`src/rtl/bin2bcd_seq.sv`:
```
// rtl/bin2bcd_seq.sv - iterative double-dabble binary to packed BCD converter with digit count
module bin2bcd_seq #(
    parameter int WIDTH  = 16,
    parameter int DIGITS = 5,
    parameter int CNT_W  = 5
) (
    input  logic                  clk,
    input  logic                  reset,
    input  logic                  in_valid,
    output logic                  in_ready,
    input  logic [WIDTH-1:0]      in_bin,
    output logic                  out_valid,
    input  logic                  out_ready,
    output logic [4*DIGITS-1:0]   out_bcd,
    output logic [2:0]            out_ndig,
    output logic                  busy
);

    localparam logic [1:0] S_IDLE  = 2'd0;
    localparam logic [1:0] S_SHIFT = 2'd1;
    localparam logic [1:0] S_DONE  = 2'd2;

    logic [1:0]          state;
    logic [WIDTH-1:0]    bin_sr;
    logic [4*DIGITS-1:0] bcd_acc;
    logic [4*DIGITS-1:0] bcd_adj;
    logic [4*DIGITS-1:0] bcd_next;
    logic [CNT_W-1:0]    cnt;
    logic [2:0]          ndig_next;

    // All +3 corrections look at pre-shift digits, then the whole pair shifts once.
    always_comb begin
        bcd_adj = bcd_acc;
        for (int i = 0; i < DIGITS; i++) begin
            if (bcd_acc[4*i +: 4] >= 4'd5) begin
                bcd_adj[4*i +: 4] = bcd_acc[4*i +: 4] + 4'd3;
            end
        end
        bcd_next = {bcd_adj[4*DIGITS-2:0], bin_sr[WIDTH-1]};
    end

    always_comb begin
        ndig_next = 3'd1;
        for (int i = 1; i < DIGITS; i++) begin
            if (bcd_next[4*i +: 4] != 4'd0) begin
                ndig_next = 3'(i + 1);
            end
        end
    end

    always_ff @(posedge clk) begin
        if (reset) begin
            state    <= S_IDLE;
            bin_sr   <= '0;
            bcd_acc  <= '0;
            cnt      <= '0;
            out_bcd  <= '0;
            out_ndig <= 3'd1;
        end else begin
            case (state)
                S_IDLE: begin
                    if (in_valid) begin
                        bin_sr  <= in_bin;
                        bcd_acc <= '0;
                        cnt     <= CNT_W'(WIDTH);
                        state   <= S_SHIFT;
                    end
                end
                S_SHIFT: begin
                    bin_sr  <= bin_sr << 1;
                    bcd_acc <= bcd_next;
                    cnt     <= cnt - CNT_W'(1);
                    // The final shift's result is latched straight into the output registers.
                    if (cnt == CNT_W'(1)) begin
                        out_bcd  <= bcd_next;
                        out_ndig <= ndig_next;
                        state    <= S_DONE;
                    end
                end
                S_DONE: begin
                    if (out_ready) begin
                        state <= S_IDLE;
                    end
                end
                default: state <= S_IDLE;
            endcase
        end
    end

    assign in_ready  = (state == S_IDLE);
    assign out_valid = (state == S_DONE);
    assign busy      = (state != S_IDLE);

endmodule

```
`config.mk`:
```
export PLATFORM = ihp-sg13g2
export DESIGN_NAME = bin2bcd_seq
export DESIGN_NICKNAME = d
export VERILOG_FILES = /design/src/rtl/bin2bcd_seq.sv
export SDC_FILE = /design/constraint.sdc
export NUM_CORES = 1
export LEC_CHECK = 0
export ABC_AREA = 1
export BUFFER_PORTS_ARGS = -buffer_cell sg13g2_buf_2
export CORE_MARGIN = 25
export CORE_UTILIZATION = 53
export CTS_BUF_LIST = sg13g2_buf_8
export CTS_CLUSTER_DIAMETER = 150
export DETAILED_ROUTE_END_ITERATION = 8
export PLACE_DENSITY = 0.79
export SLEW_MARGIN = 20
export SYNTH_ARGS = -nofsm -noshare
export SYNTH_HDL_FRONTEND = slang
export SYNTH_SLANG_ARGS = --single-unit
export TNS_END_PERCENT = 10
```
`constraint.sdc`:
```
create_clock -name clk -period 1 [get_ports clk]
set_input_delay 0.05 -clock clk [delete_from_list [all_inputs] [get_ports clk]]
set_output_delay 0.05 -clock clk [all_outputs]
set_load 0.05 [all_outputs]
```
==> results of run 1 <==
## cell usage after synthesis
library cell | count | area, µm²
nand2_1 | 80 | 581
dfrbpq_1 | 66 | 3230
a21oi_1 | 61 | 553
inv_1 | 42 | 229
nor2_1 | 31 | 225
o21ai_1 | 23 | 209
a22oi_1 | 21 | 228
buf_1 | 12 | 87.1
nand2b_1 | 8 | 72.6
nor2_2 | 8 | 87.1
nor3_1 | 7 | 63.5
buf_2 | 5 | 45.4
nand3_1 | 5 | 45.4
xnor2_1 | 5 | 72.6
nor2b_1 | 4 | 36.3
xor2_1 | 3 | 43.5
inv_2 | 2 | 14.5
nand2_2 | 2 | 21.8
a221oi_1 | 1 | 14.5
buf_4 | 1 | 14.5
inv_4 | 1 | 10.9
or2_1 | 1 | 9.07
tiehi | 1 | 7.26
## per-layer routing
metal,vias up,wire length (µm),track usage [%]
Metal1,1648,-,-
Metal2,1369,6400,18.3
Metal3,91,4870,10.5
Metal4,4,633,0.0760
Metal5,-,34,0
## final timing paths
kind                         endpoint  slack, ns  depth (start not counted)                     start
max          out_ndig[1]$_SDFFE_PP0P_      -0.06                         10  bcd_acc[12]$_SDFFE_PP0P_
max reg2reg  out_ndig[1]$_SDFFE_PP0P_      -0.06                         10  bcd_acc[12]$_SDFFE_PP0P_
min           bin_sr[13]$_SDFFE_PP0P_       0.01                          3                in_bin[13]
min reg2reg  out_bcd[15]$_SDFFE_PP0P_       0.29                          2  out_bcd[15]$_SDFFE_PP0P_
## timing repair
action / in CTS / in global routing
setup buffers: 12 / 10
endpoints found under the setup margin: 16 / 54
hold buffers: 1 / 0
pin swaps: 12 / 13
resized for setup: 16 / 31
endpoints found under the hold margin: 2 / 0
## flip-flops by register name, indices dropped and copies added, names as in the netlist
name	count
bcd_acc	20
out_bcd	20
bin_sr	16
cnt	5
out_ndig	3
state	2
## worst max-delay path, delay by kind of cell (launching register included)
kind,cells,cell delay [ns]
buffers and inverters,1,0.04
xor gates and xnor gates,1,0.16
AOI/OAI and AO/OA,1,0.06
and+or+nand+nor,7,0.49
DFF,1,0.18
## area by class of cell
cell class | instances | area [µm²] | area share (%)
clock inverter | 14 | 76.2 | 0.967
inverter | 45 | 267 | 3.38
multi-input combinational | 260 | 2350 | 29.8
timing repair buffer | 122 | 1070 | 13.6
clock buffer | 17 | 401 | 5.09
sequential | 66 | 3240 | 41.1
tie | 66 | 479 | 6.08
## cells by family after synthesis
family,Yosys count,share of synthesized area [%]
other,1,0.123
AO/OA/AOI/OAI,106,17.0
AND/OR/NAND/NOR,146,19.3
flip-flops,66,54.8
XOR/XNOR,8,1.97
buffers and inverters,63,6.79
## per-stage QoR
stage	total power [mW]	cell area [µm²]	hold slack, ns	std cells	util [%]
2_1_floorplan	4.04	6380	0.164	455	-
3_3_place_gp	4.18	7090	0.213	539	66.4
3_5_place_dp	4.19	7090	0.216	539	66.4
4_1_cts	6.26	7730	0.00831	583	72.3
5_1_grt	6.48	7880	0.0151	590	73.8
6_report	6.26	7880	0.0148	590	73.8
## where the power goes
| group | switching, mW | internal, mW |
|---|---|---|
| sequential | 0.0362 | 3.70 |
| clock | 0.778 | 1.28 |
| combinational | 0.310 | 0.158 |
| total | 1.12 | 5.13 |
==> PnR_summary.wiki, run 1 <==
{| class="wikitable"
! Metric !! Value
|-
| Result of the run || complete, but fails checks
|-
| Violations in the final reports || fanout limit, setup timing
|-
| Antenna cells || 0
|-
| Synthesis-to-finish area growth || 33.5%
|-
| FILL cells || 488
|-
| PortBufs || 45
|-
| Number of placed I/O pins || 46
|-
| Sink Count || 66
|-
| Biggest fanout along the worst timing path || 3
|-
| Number of nets in the layout || 598
|-
| Initial Util || 55.3%
|-
| Post-route ant nets || 0
|-
| Final Cycle Share || 106%
|-
| Final setup TNS || -0.209 ns
|-
| Static Leak || 222 nW
|-
| Total vias in the final route || 3112
|-
| Number of synthesized register bits || 66
|-
| Largest vdd supply drop || 11.2 mV
|-
| Pin count of the biggest net entering global routing || 17
|-
| Most frequent standard cell in the layout excluding fill and tap cells || nand2_1
|-
| Antenna violations before repair || 0
|-
| Tightest Hold Check Type || input pin to register
|-
| Worst setup margin || -0.0588 ns
|-
| Fin. Hold Viols || 0
|-
| Core region area || 0.0107 mm²
|-
| DIE HEIGHT || 156 µm
|-
| DR WL/cell || 20.2 µm
|-
| Achievable frequency || 944 MHz
|-
| Actual transition at the worst max-transition pin || 0.223 ns
|-
| Clock-pin slew reported for the worst setup and hold paths after clock tree synthesis || 0.03 ns
|-
| Area enclosed by the die boundary || 0.0242 mm²
|-
| Routed WL || 11.9 mm
|-
| Min Tclk post-route || 1.06 ns
|-
| Pins Over Slew Limit || 0
|-
| GRT overflow || 0
|-
| # Max-Cap Violations || 0
|-
| Layout Skew || 0.00474 ns
|-
| Relative max-transition margin || 91.1%
|-
| Overall global routing resource usage || 6.99%
|-
| CP Capture Type || register
|-
| DR DRC count || 0
|-
| Post-Place Setup Slack || -0.0941 ns
|-
| Clock latency on the worst-skew pair || 0.23 ns
|-
| Cell Chain, Critical Path || nor2_2 > nor2b_2 > inv_2 > nand2_2 > xnor2_1 > nor2_2 > nand2_2 > nor2_2 > nand2_2 > a21oi_2
|-
| Via density per instance || 5.27
|-
| Most frequent cells in the layout || 72 x nand2_1, 66 x tiehi, 62 x dfrbpq_1
|-
| Number of detailed-routing iterations run before antenna repair || 4
|-
| Peak per-stage delay on the critical path || 0.18 ns
|-
| Number of placement rows || 27
|-
| Number of global-route vias before repair || 3061
|-
| Required time at the worst-slack endpoint || 1.10 ns
|-
| DP HPWL || 9.02 mm
|-
| Proportion of layout cells with a drive suffix above 1 || 20.8%
|-
| Maximum buffer depth of the clock tree || 2
|-
| Count of endpoints failing setup in the final report || 5
|-
| Mapped Avg Cell Area || 15.1 µm²
|-
| Worst setup path class || register to register
|-
| Final weighted congestion in routability-driven placement || 0.513
|-
| DRC marker count from the first detailed-route iteration || 194
|-
| Taps Inserted || 0
|-
| Worst-path cell with the longest stage delay || dfrbpq_1
|-
| Clk root buf || buf_8
|-
| Cells after synthesis || 390
|-
| Post-synthesis instance area || 0.00590 mm²
|-
| CTS tree || built
|-
| X dimension of the die || 156 µm
|-
| Distinct cell type count after synthesis || 23
|-
| Pins over their fanout limit || 1
|-
| Data arrival time of the worst path || 1.16 ns
|-
| Seq/Total Area, Yosys || 54.8%
|-
| CTS HTree Levels || 4
|-
| Wire length of the first global-routing pass || 18.9 mm
|-
| P per Cell Area || 794 mW/mm²
|-
| CTS Buf Count || 17
|-
| Unrepaired setup endpoints after global routing || yes
|-
| Count of synthesis-stage warnings from yosys || 1
|-
| Startpoint kind of the worst setup timing path || register
|}
No activity file was read; power rests on OpenSTA's default activity.
==> run 2: changes to the inputs <==
--- a/config.mk
+++ b/config.mk
@@ -8,11 +8,10 @@
 export ABC_AREA = 1
 export BUFFER_PORTS_ARGS = -buffer_cell sg13g2_buf_2
 export CORE_MARGIN = 25
-export CORE_UTILIZATION = 53
+export CORE_UTILIZATION = 30
 export CTS_BUF_LIST = sg13g2_buf_8
 export CTS_CLUSTER_DIAMETER = 150
 export DETAILED_ROUTE_END_ITERATION = 8
-export PLACE_DENSITY = 0.79
 export SLEW_MARGIN = 20
 export SYNTH_ARGS = -nofsm -noshare
 export SYNTH_HDL_FRONTEND = slang
==> constraint.sdc (replaced) <==
create_clock -name clk -period 1.3 [get_ports clk]
set_input_delay 0.065 -clock clk [delete_from_list [all_inputs] [get_ports clk]]
set_output_delay 0.065 -clock clk [all_outputs]
set_load 0.05 [all_outputs]
==> run 2 against run 1 <==
  * Hold slack gained 0.010 ns
  * Clock-buffer cell count unchanged
  * Combinational power fell by 32%
  * The run ends with fanout limit unresolved
  * Fmax fell by 8.6%
  * Sequential cell count unchanged
  * Critical endpoint unchanged
  * Global-route usage decreased by 2.4 points
  * Core utilization down 35 points
  * Cell count down 7.6%
  * Via count fell by 11%
  * Wire length decreased by 3.0%
==> PnR_summary.wiki, run 2 (synthesis results as in run 1) <==
{| class="wikitable"
! Metric !! Value
|-
| Data arrival time of the worst path || 1.26 ns (+0.10 ns)
|-
| CTS Buf Count || 17 (unchanged)
|-
| Via density per instance || 5.10 (-3.3%)
|-
| Pin count of the biggest net entering global routing || 17 (unchanged)
|-
| Static Leak || 749 nW (+240%)
|-
| Actual transition at the worst max-transition pin || 0.206 ns (-0.0162 ns)
|-
| Final hold slack || 0.0250 ns (+0.0102 ns)
|-
| DR DRC count || 0 (unchanged)
|-
| Min Tclk post-route || 1.16 ns (+0.0995 ns)
|-
| Number of nets in the layout || 553 (-7.5%)
|-
| Postcts setup bufs || 0 (-12)
|-
| Fin. Hold Viols || 0 (unchanged)
|-
| CTS tree || built
|-
| GRT overflow || 0 (unchanged)
|-
| Routed WL || 11.6 mm (-3.0%)
|-
| Largest vdd supply drop || 17.3 mV (+54%)
|-
| Number of global-route vias before repair || 2986 (-2.5%)
|-
| DR WL/cell || 21.2 µm (+5.0%)
|-
| Depth of the worst register-to-register path || 10 (unchanged)
|-
| Number of detailed-routing iterations run before antenna repair || 5 (+1)
|-
| Post-route ant nets || 0 (unchanged)
|-
| Final Cycle Share || 89.1% (-17 points)
|-
| Wire length of the first global-routing pass || 18.9 mm (about the same)
|-
| Design area || 0.00735 mm² (-6.7%)
|-
| Biggest fanout along the worst timing path || 4 (+1)
|-
| CTS HTree Levels || 4 (unchanged)
|-
| DRC marker count from the first detailed-route iteration || 124 (-36%)
|-
| Pins over their fanout limit || 1 (unchanged)
|-
| X dimension of the die || 190 µm (+22%)
|-
| Placed instance area || 0.00687 mm² (-3.1%)
|-
| Final setup TNS || 0 ns (+0.209 ns)
|-
| PortBufs || 45 (unchanged)
|-
| Achievable frequency || 863 MHz (-8.6%)
|-
| Layout Skew || 0.00452 ns (-0.000225 ns)
|-
| P per Cell Area || 650 mW/mm² (-18%)
|-
| Final total power || 4.78 mW (-24%)
|-
| Pins Over Slew Limit || 0 (unchanged)
|-
| Result of the run || complete, but fails checks
|-
| Relative max-transition margin || 91.8% (+0.65 points)
|-
| Sink Count || 66 (unchanged)
|-
| Initial Util || 31.1% (-24 points)
|-
| Synthesis-to-finish area growth || 24.5%
|-
| DP HPWL || 9.09 mm (+0.68%)
|-
| Taps Inserted || 0 (unchanged)
|-
| Number of placed I/O pins || 46 (unchanged)
|-
| Maximum buffer depth of the clock tree || 2 (unchanged)
|-
| Core region area || 0.0190 mm² (+78%)
|-
| Area enclosed by the die boundary || 0.0362 mm² (+50%)
|-
| Total vias in the final route || 2780 (-11%)
|-
| Number of placement rows || 36 (+33%)
|-
| Most frequent cells in the layout || 80 x nand2_1, 66 x dfrbpq_1, 66 x tiehi
|-
| Final weighted congestion in routability-driven placement || 0.507 (-1.1%)
|-
| Required time at the worst-slack endpoint || 1.40 ns (+0.30 ns)
|-
| Biggest registers after layout || bcd_acc (20), out_bcd (20), bin_sr (16)
|-
| DIE HEIGHT || 190 µm (+22%)
|-
| # Max-Cap Violations || 0 (unchanged)
|-
| Reg-to-reg setup timing slack || 0.14 ns (+0.20 ns)
|-
| Worst Setup EP || out_ndig[1]$_SDFFE_PP0P_
|-
| Most frequent standard cell in the layout excluding fill and tap cells || nand2_1
|-
| Startpoint kind of the worst setup timing path || register
|-
| Clk root buf || buf_8
|-
| Clock latency on the worst-skew pair || 0.23 ns (about the same)
|-
| Violations in the final reports || fanout limit
|-
| Proportion of layout cells with a drive suffix above 1 || 14.3% (-6.5 points)
|-
| Clock-pin slew reported for the worst setup and hold paths after clock tree synthesis || 0.03 ns (about the same)
|-
| CP Capture Type || register
|-
| Tightest Hold Check Type || input pin to register
|-
| First element of the critical path || bcd_acc[13]$_SDFFE_PP0P_
|-
| Unrepaired setup endpoints after global routing || yes
|-
| Antenna violations before repair || 0 (unchanged)
|-
| Count of endpoints failing setup in the final report || 0 (-5)
|-
| Antenna cells || 0 (unchanged)
|-
| Overall global routing resource usage || 4.62% (-2.4 points)
|-
| Worst setup path class || register to register
|-
| End of the worst register-to-register path || out_ndig[1]$_SDFFE_PP0P_
|-
| Worst reg2reg startpoint || bcd_acc[13]$_SDFFE_PP0P_
|}
[run 2: routing by layer]
layer   GRT usage (%)  wire, µm  up-vias  share of wire [%]
Metal4              0       110        0               0.95
Metal2           11.4      6270     1208                 54
Metal1              -         -     1551                  -
Metal5              0         0        -                  0
Metal3           7.50      5200       21                 45
[run 2: how the worst min path moves through the flow]
| stage | slack (ns) | end | depth (start not counted) | from |
|---|---|---|---|---|
| 2_1_floorplan | 0.18 | bin_sr[13]$_SDFFE_PP0P_ | 2 | in_bin[13] |
| 3_3_place_gp | 0.25 | bin_sr[13]$_SDFFE_PP0P_ | 3 | in_bin[13] |
| 3_5_place_dp | 0.25 | bin_sr[13]$_SDFFE_PP0P_ | 3 | in_bin[13] |
| 4_1_cts | 0.01 | bin_sr[13]$_SDFFE_PP0P_ | 3 | in_bin[13] |
| 5_1_grt | 0.01 | bin_sr[13]$_SDFFE_PP0P_ | 3 | in_bin[13] |
| 6_report | 0.03 | bin_sr[13]$_SDFFE_PP0P_ | 3 | in_bin[13] |
[run 2: report_power, final]
part	internal [mW]	total (mW)	switching, mW
sequential	2.84	2.87	0.0302
combinational	0.0968	0.317	0.220
clock	0.982	1.59	0.607
total	3.92	4.78	0.857
[run 2: timing repair]
action                     in CTS  in global routing
setup endpoints to repair       0                 15
resized for setup               0                  2
hold buffers                    0                  0
[run 2: critical path, cell delays in order, from the launching register on]
cell      delay (ns)
dfrbpq_1        0.20
nor2_2          0.08
nor2b_1         0.07
inv_1           0.05
nand2_1         0.07
xnor2_1         0.18
nor2_2          0.11
nand2_1         0.08
nor2_2          0.07
nand2_1         0.06
a21oi_1         0.07
[run 2: stage by stage]
stage / utilization [%] / instances / setup slack [ns]
after floorplan: - / 455 / 0.325
after global placement: 36.1 / 514 / 0.140
after detailed placement: 36.1 / 514 / 0.149
after CTS: 38.7 / 545 / 0.135
after global routing: 38.7 / 545 / -0.0218
final: 38.7 / 545 / 0.142
[run 2: area by class of cell]
class / count / area (µm²)
clock buffers: 17 / 401
fillers: 1256 / 11700
inverters: 45 / 254
repair buffers: 77 / 646
multi-input cells: 260 / 2260
flip-flops and latches: 66 / 3230
clock inverters: 14 / 76.2
tie cells: 66 / 479
==> run 3: changes to the inputs <==
--- a/config.mk
+++ b/config.mk
@@ -12,6 +12,7 @@
 export CTS_BUF_LIST = sg13g2_buf_8
 export CTS_CLUSTER_DIAMETER = 150
 export DETAILED_ROUTE_END_ITERATION = 8
+export SETUP_SLACK_MARGIN = 0.5
 export SLEW_MARGIN = 20
 export SYNTH_ARGS = -nofsm -noshare
 export SYNTH_HDL_FRONTEND = slang
==> run 3 against run 2 <==
  * The run still ends with fanout limit unresolved
  * Critical endpoint is now out_ndig[0]$_SDFFE_PP1P_
  * Sequential share of layout area is 3.3 points lower
  * Critical path type unchanged
  * Cell count grew 9.4%
  * Cell area up 8.9%
==> PnR_summary.wiki, run 3 (synthesis results as in run 1) <==
{| class="wikitable"
! Metric !! Value
|-
| P per Cell Area || 606 mW/mm² (-6.8%)
|-
| Peak per-stage delay on the critical path || 0.19 ns (about the same)
|-
| DRC marker count from the first detailed-route iteration || 129 (+4.0%)
|-
| Violations in the final reports || fanout limit
|-
| Via density per instance || 5.20 (+2.0%)
|-
| Register share of total power || 59.3% (-0.8 points)
|-
| CTS Buf Count || 17 (unchanged)
|-
| Relative max-transition margin || 91.9% (+0.14 points)
|-
| Final Cycle Share || 87.8% (-1.3 points)
|-
| PortBufs || 45 (unchanged)
|-
| Post-route ant nets || 0 (unchanged)
|-
| Hold bufs inserted after CTS || 0 (unchanged)
|-
| NetSw || 875 µW (+2.1%)
|-
| Static Leak || 725 nW (-3.3%)
|-
| Proportion of layout cells with a drive suffix above 1 || 22.3% (+8.0 points)
|-
| Clk root buf || buf_8
|-
| DP HPWL || 9.33 mm (+2.7%)
|-
| # Max-Cap Violations || 0 (unchanged)
|-
| Worst setup margin || 0.159 ns (+0.0174 ns)
|-
| Area enclosed by the die boundary || 0.0362 mm² (unchanged)
|-
| Count of endpoints failing setup in the final report || 0 (unchanged)
|-
| Depth of the worst register-to-register path || 12 (+2)
|-
| Actual transition at the worst max-transition pin || 0.203 ns (-0.00351 ns)
|-
| Antenna cells || 0 (unchanged)
|-
| Final setup TNS || 0 ns (unchanged)
|-
| GRT overflow || 0 (unchanged)
|-
| Synthesis-to-finish area growth || 35.6%
|-
| X dimension of the die || 190 µm (unchanged)
|-
| CP bufs+invs || 3 (+2)
|-
| Taps Inserted || 0 (unchanged)
|-
| Cell internal pwr || 3.97 mW (+1.3%)
|-
| Util after Layout || 42.1% (+3.4 points)
|-
| Metal4 wire len || 454 µm (+310%)
|-
| Stages on the worst setup path || 12 (+2)
|-
| Worst-path cell with the longest stage delay || dfrbpq_2
|-
| Antenna violations before repair || 0 (unchanged)
|-
| Data arrival time of the worst path || 1.25 ns (about the same)
|-
| Clock-pin slew reported for the worst setup and hold paths after clock tree synthesis || 0.03 ns (about the same)
|-
| Number of placement rows || 36 (unchanged)
|-
| Number of detailed-routing iterations run before antenna repair || 4 (-1)
|-
| Achievable frequency || 877 MHz (+1.5%)
|-
| Startpoint kind of the worst setup timing path || register
|-
| Unrepaired setup endpoints after global routing || yes
|-
| Total area of multi-input combinational cells || 0.00236 mm² (+4.3%)
|-
| Pin count of the biggest net entering global routing || 17 (unchanged)
|-
| Min Tclk post-route || 1.14 ns (-0.0174 ns)
|-
| Pins over their fanout limit || 1 (unchanged)
|-
| Total vias in the final route || 3102 (+12%)
|-
| Area taken by flip-flops and latches || 0.00325 mm² (+0.62%)
|-
| Number of nets in the layout || 604 (+9.2%)
|-
| Post-Place Setup Slack || 0.0651 ns (-0.0839 ns)
|-
| CTS HTree Levels || 4 (unchanged)
|-
| CP Capture Type || register
|-
| Biggest registers after layout || bcd_acc (20), out_bcd (20), bin_sr (16)
|-
| Maximum buffer depth of the clock tree || 2 (unchanged)
|-
| Pins Over Slew Limit || 0 (unchanged)
|-
| Max Used Layer || Metal4
|-
| Sink Count || 66 (unchanged)
|-
| Clock latency on the worst-skew pair || 0.22 ns (about the same)
|-
| Overall global routing resource usage || 4.88% (+0.27 points)
|-
| Wire length of the first global-routing pass || 20.1 mm (+6.4%)
|-
| Initial Util || 31.1% (unchanged)
|-
| DR WL/cell || 21.6 µm (+1.5%)
|-
| Tightest Hold Check Type || input pin to register
|-
| CTS tree || built
|-
| Final weighted congestion in routability-driven placement || 0.501 (-1.1%)
|-
| Most frequent standard cell in the layout excluding fill and tap cells || nand2_1
|-
| Metal2 wire length || 6.97 mm (+11%)
|-
| Detailed-routed wire length on Metal3 || 5.43 mm (+4.4%)
|-
| Net Sw Frac || 18.1% (+0.12 points)
|-
| Worst setup path class || register to register
|-
| FILL cells || 1200 (-4.5%)
|-
| Clock share of power || 32.8% (-0.5 points)
|-
| Worst hold path cell count || 2 (-1)
|-
| Cell Chain, Critical Path || nor2_2 > buf_1 > nor2b_2 > inv_2 > nand2_2 > xnor2_1 > buf_1 > nor3_2 > nand2_1 > nand2_1 > nand2_1 > nand2_1
|-
| Largest vdd supply drop || 5.43 mV (-69%)
|-
| Result of the run || complete, but fails checks
|-
| Share of power burned in combinational logic || 7.9% (+1.3 points)
|-
| Fin. Hold Viols || 0 (unchanged)
|-
| Biggest fanout along the worst timing path || 3 (-1)
|-
| Core region area || 0.0190 mm² (unchanged)
|-
| Most used cell along the critical path || nand2_1
|-
| Number of global-route vias before repair || 3081 (+3.2%)
|-
| DR DRC count || 0 (unchanged)
|-
| Most frequent cells in the layout || 71 x nand2_1, 66 x tiehi, 65 x buf_1
|-
| Number of placed I/O pins || 46 (unchanged)
|-
| Required time at the worst-slack endpoint || 1.41 ns (about the same)
|-
| Cell family with most CP delay || simple AND/OR/NAND/NOR gates
|-
| Routed WL || 12.9 mm (+11%)
|-
| DIE HEIGHT || 190 µm (unchanged)
|-
| Layout Skew || 0.00382 ns (-0.000697 ns)
|}
run 3: final cells by class:
type / instances / share of cell area, %
repair buffers: 128 / 14.6
multi-input cells: 260 / 29.5
tie cells: 66 / 5.98
inverters: 45 / 3.40
clock buffers: 17 / 5.01
clock inverters: 14 / 0.952
flip-flops and latches: 66 / 40.6
run 3: metal layers:
layer / GRT usage (%) / up-vias
Metal1: - / 1659
Metal5: 0 / -
Metal4: 0 / 0
Metal3: 7.76 / 80
Metal2: 12.3 / 1363
run 3: through the flow:
stage / power (mW) / hold slack (ns) / cell area (µm²) / cells
after floorplan: 3.11 / 0.179 / 6420 / 455
after global placement: 3.21 / 0.236 / 6910 / 515
after detailed placement: 3.22 / 0.243 / 6910 / 515
after CTS: 4.89 / 0.00545 / 7930 / 590
after global routing: 5.02 / 0.00500 / 8010 / 596
final: 4.85 / 0.00653 / 8010 / 596
run 3: power by group through the flow:
stage	Sequential (mW)	Combinational (mW)	Clock, mW
after detailed placement	2.90	0.321	0
after global placement	2.90	0.315	0
after global routing	2.88	0.424	1.72
after floorplan	2.93	0.182	0
final	2.87	0.385	1.59
after CTS	2.87	0.384	1.63
run 3: worst paths after layout:
path	startpoint	endpoint	slack [ns]
min reg2reg	out_bcd[15]$_SDFFE_PP0P_	out_bcd[15]$_SDFFE_PP0P_	0.29
max reg2reg	bcd_acc[12]$_SDFFE_PP0P_	out_ndig[0]$_SDFFE_PP1P_	0.16
max	bcd_acc[12]$_SDFFE_PP0P_	out_ndig[0]$_SDFFE_PP1P_	0.16
min	reset	bin_sr[15]$_SDFFE_PP0P_	0.007
run 3: timing repair:
item | 4_1_cts | 5_1_grt
hold endpoints to repair | 0 | 0
gates resized for setup | 46 | 10
endpoints found under the setup margin | 69 | 69
setup buffers | 44 | 6
pin swaps | 22 | 6
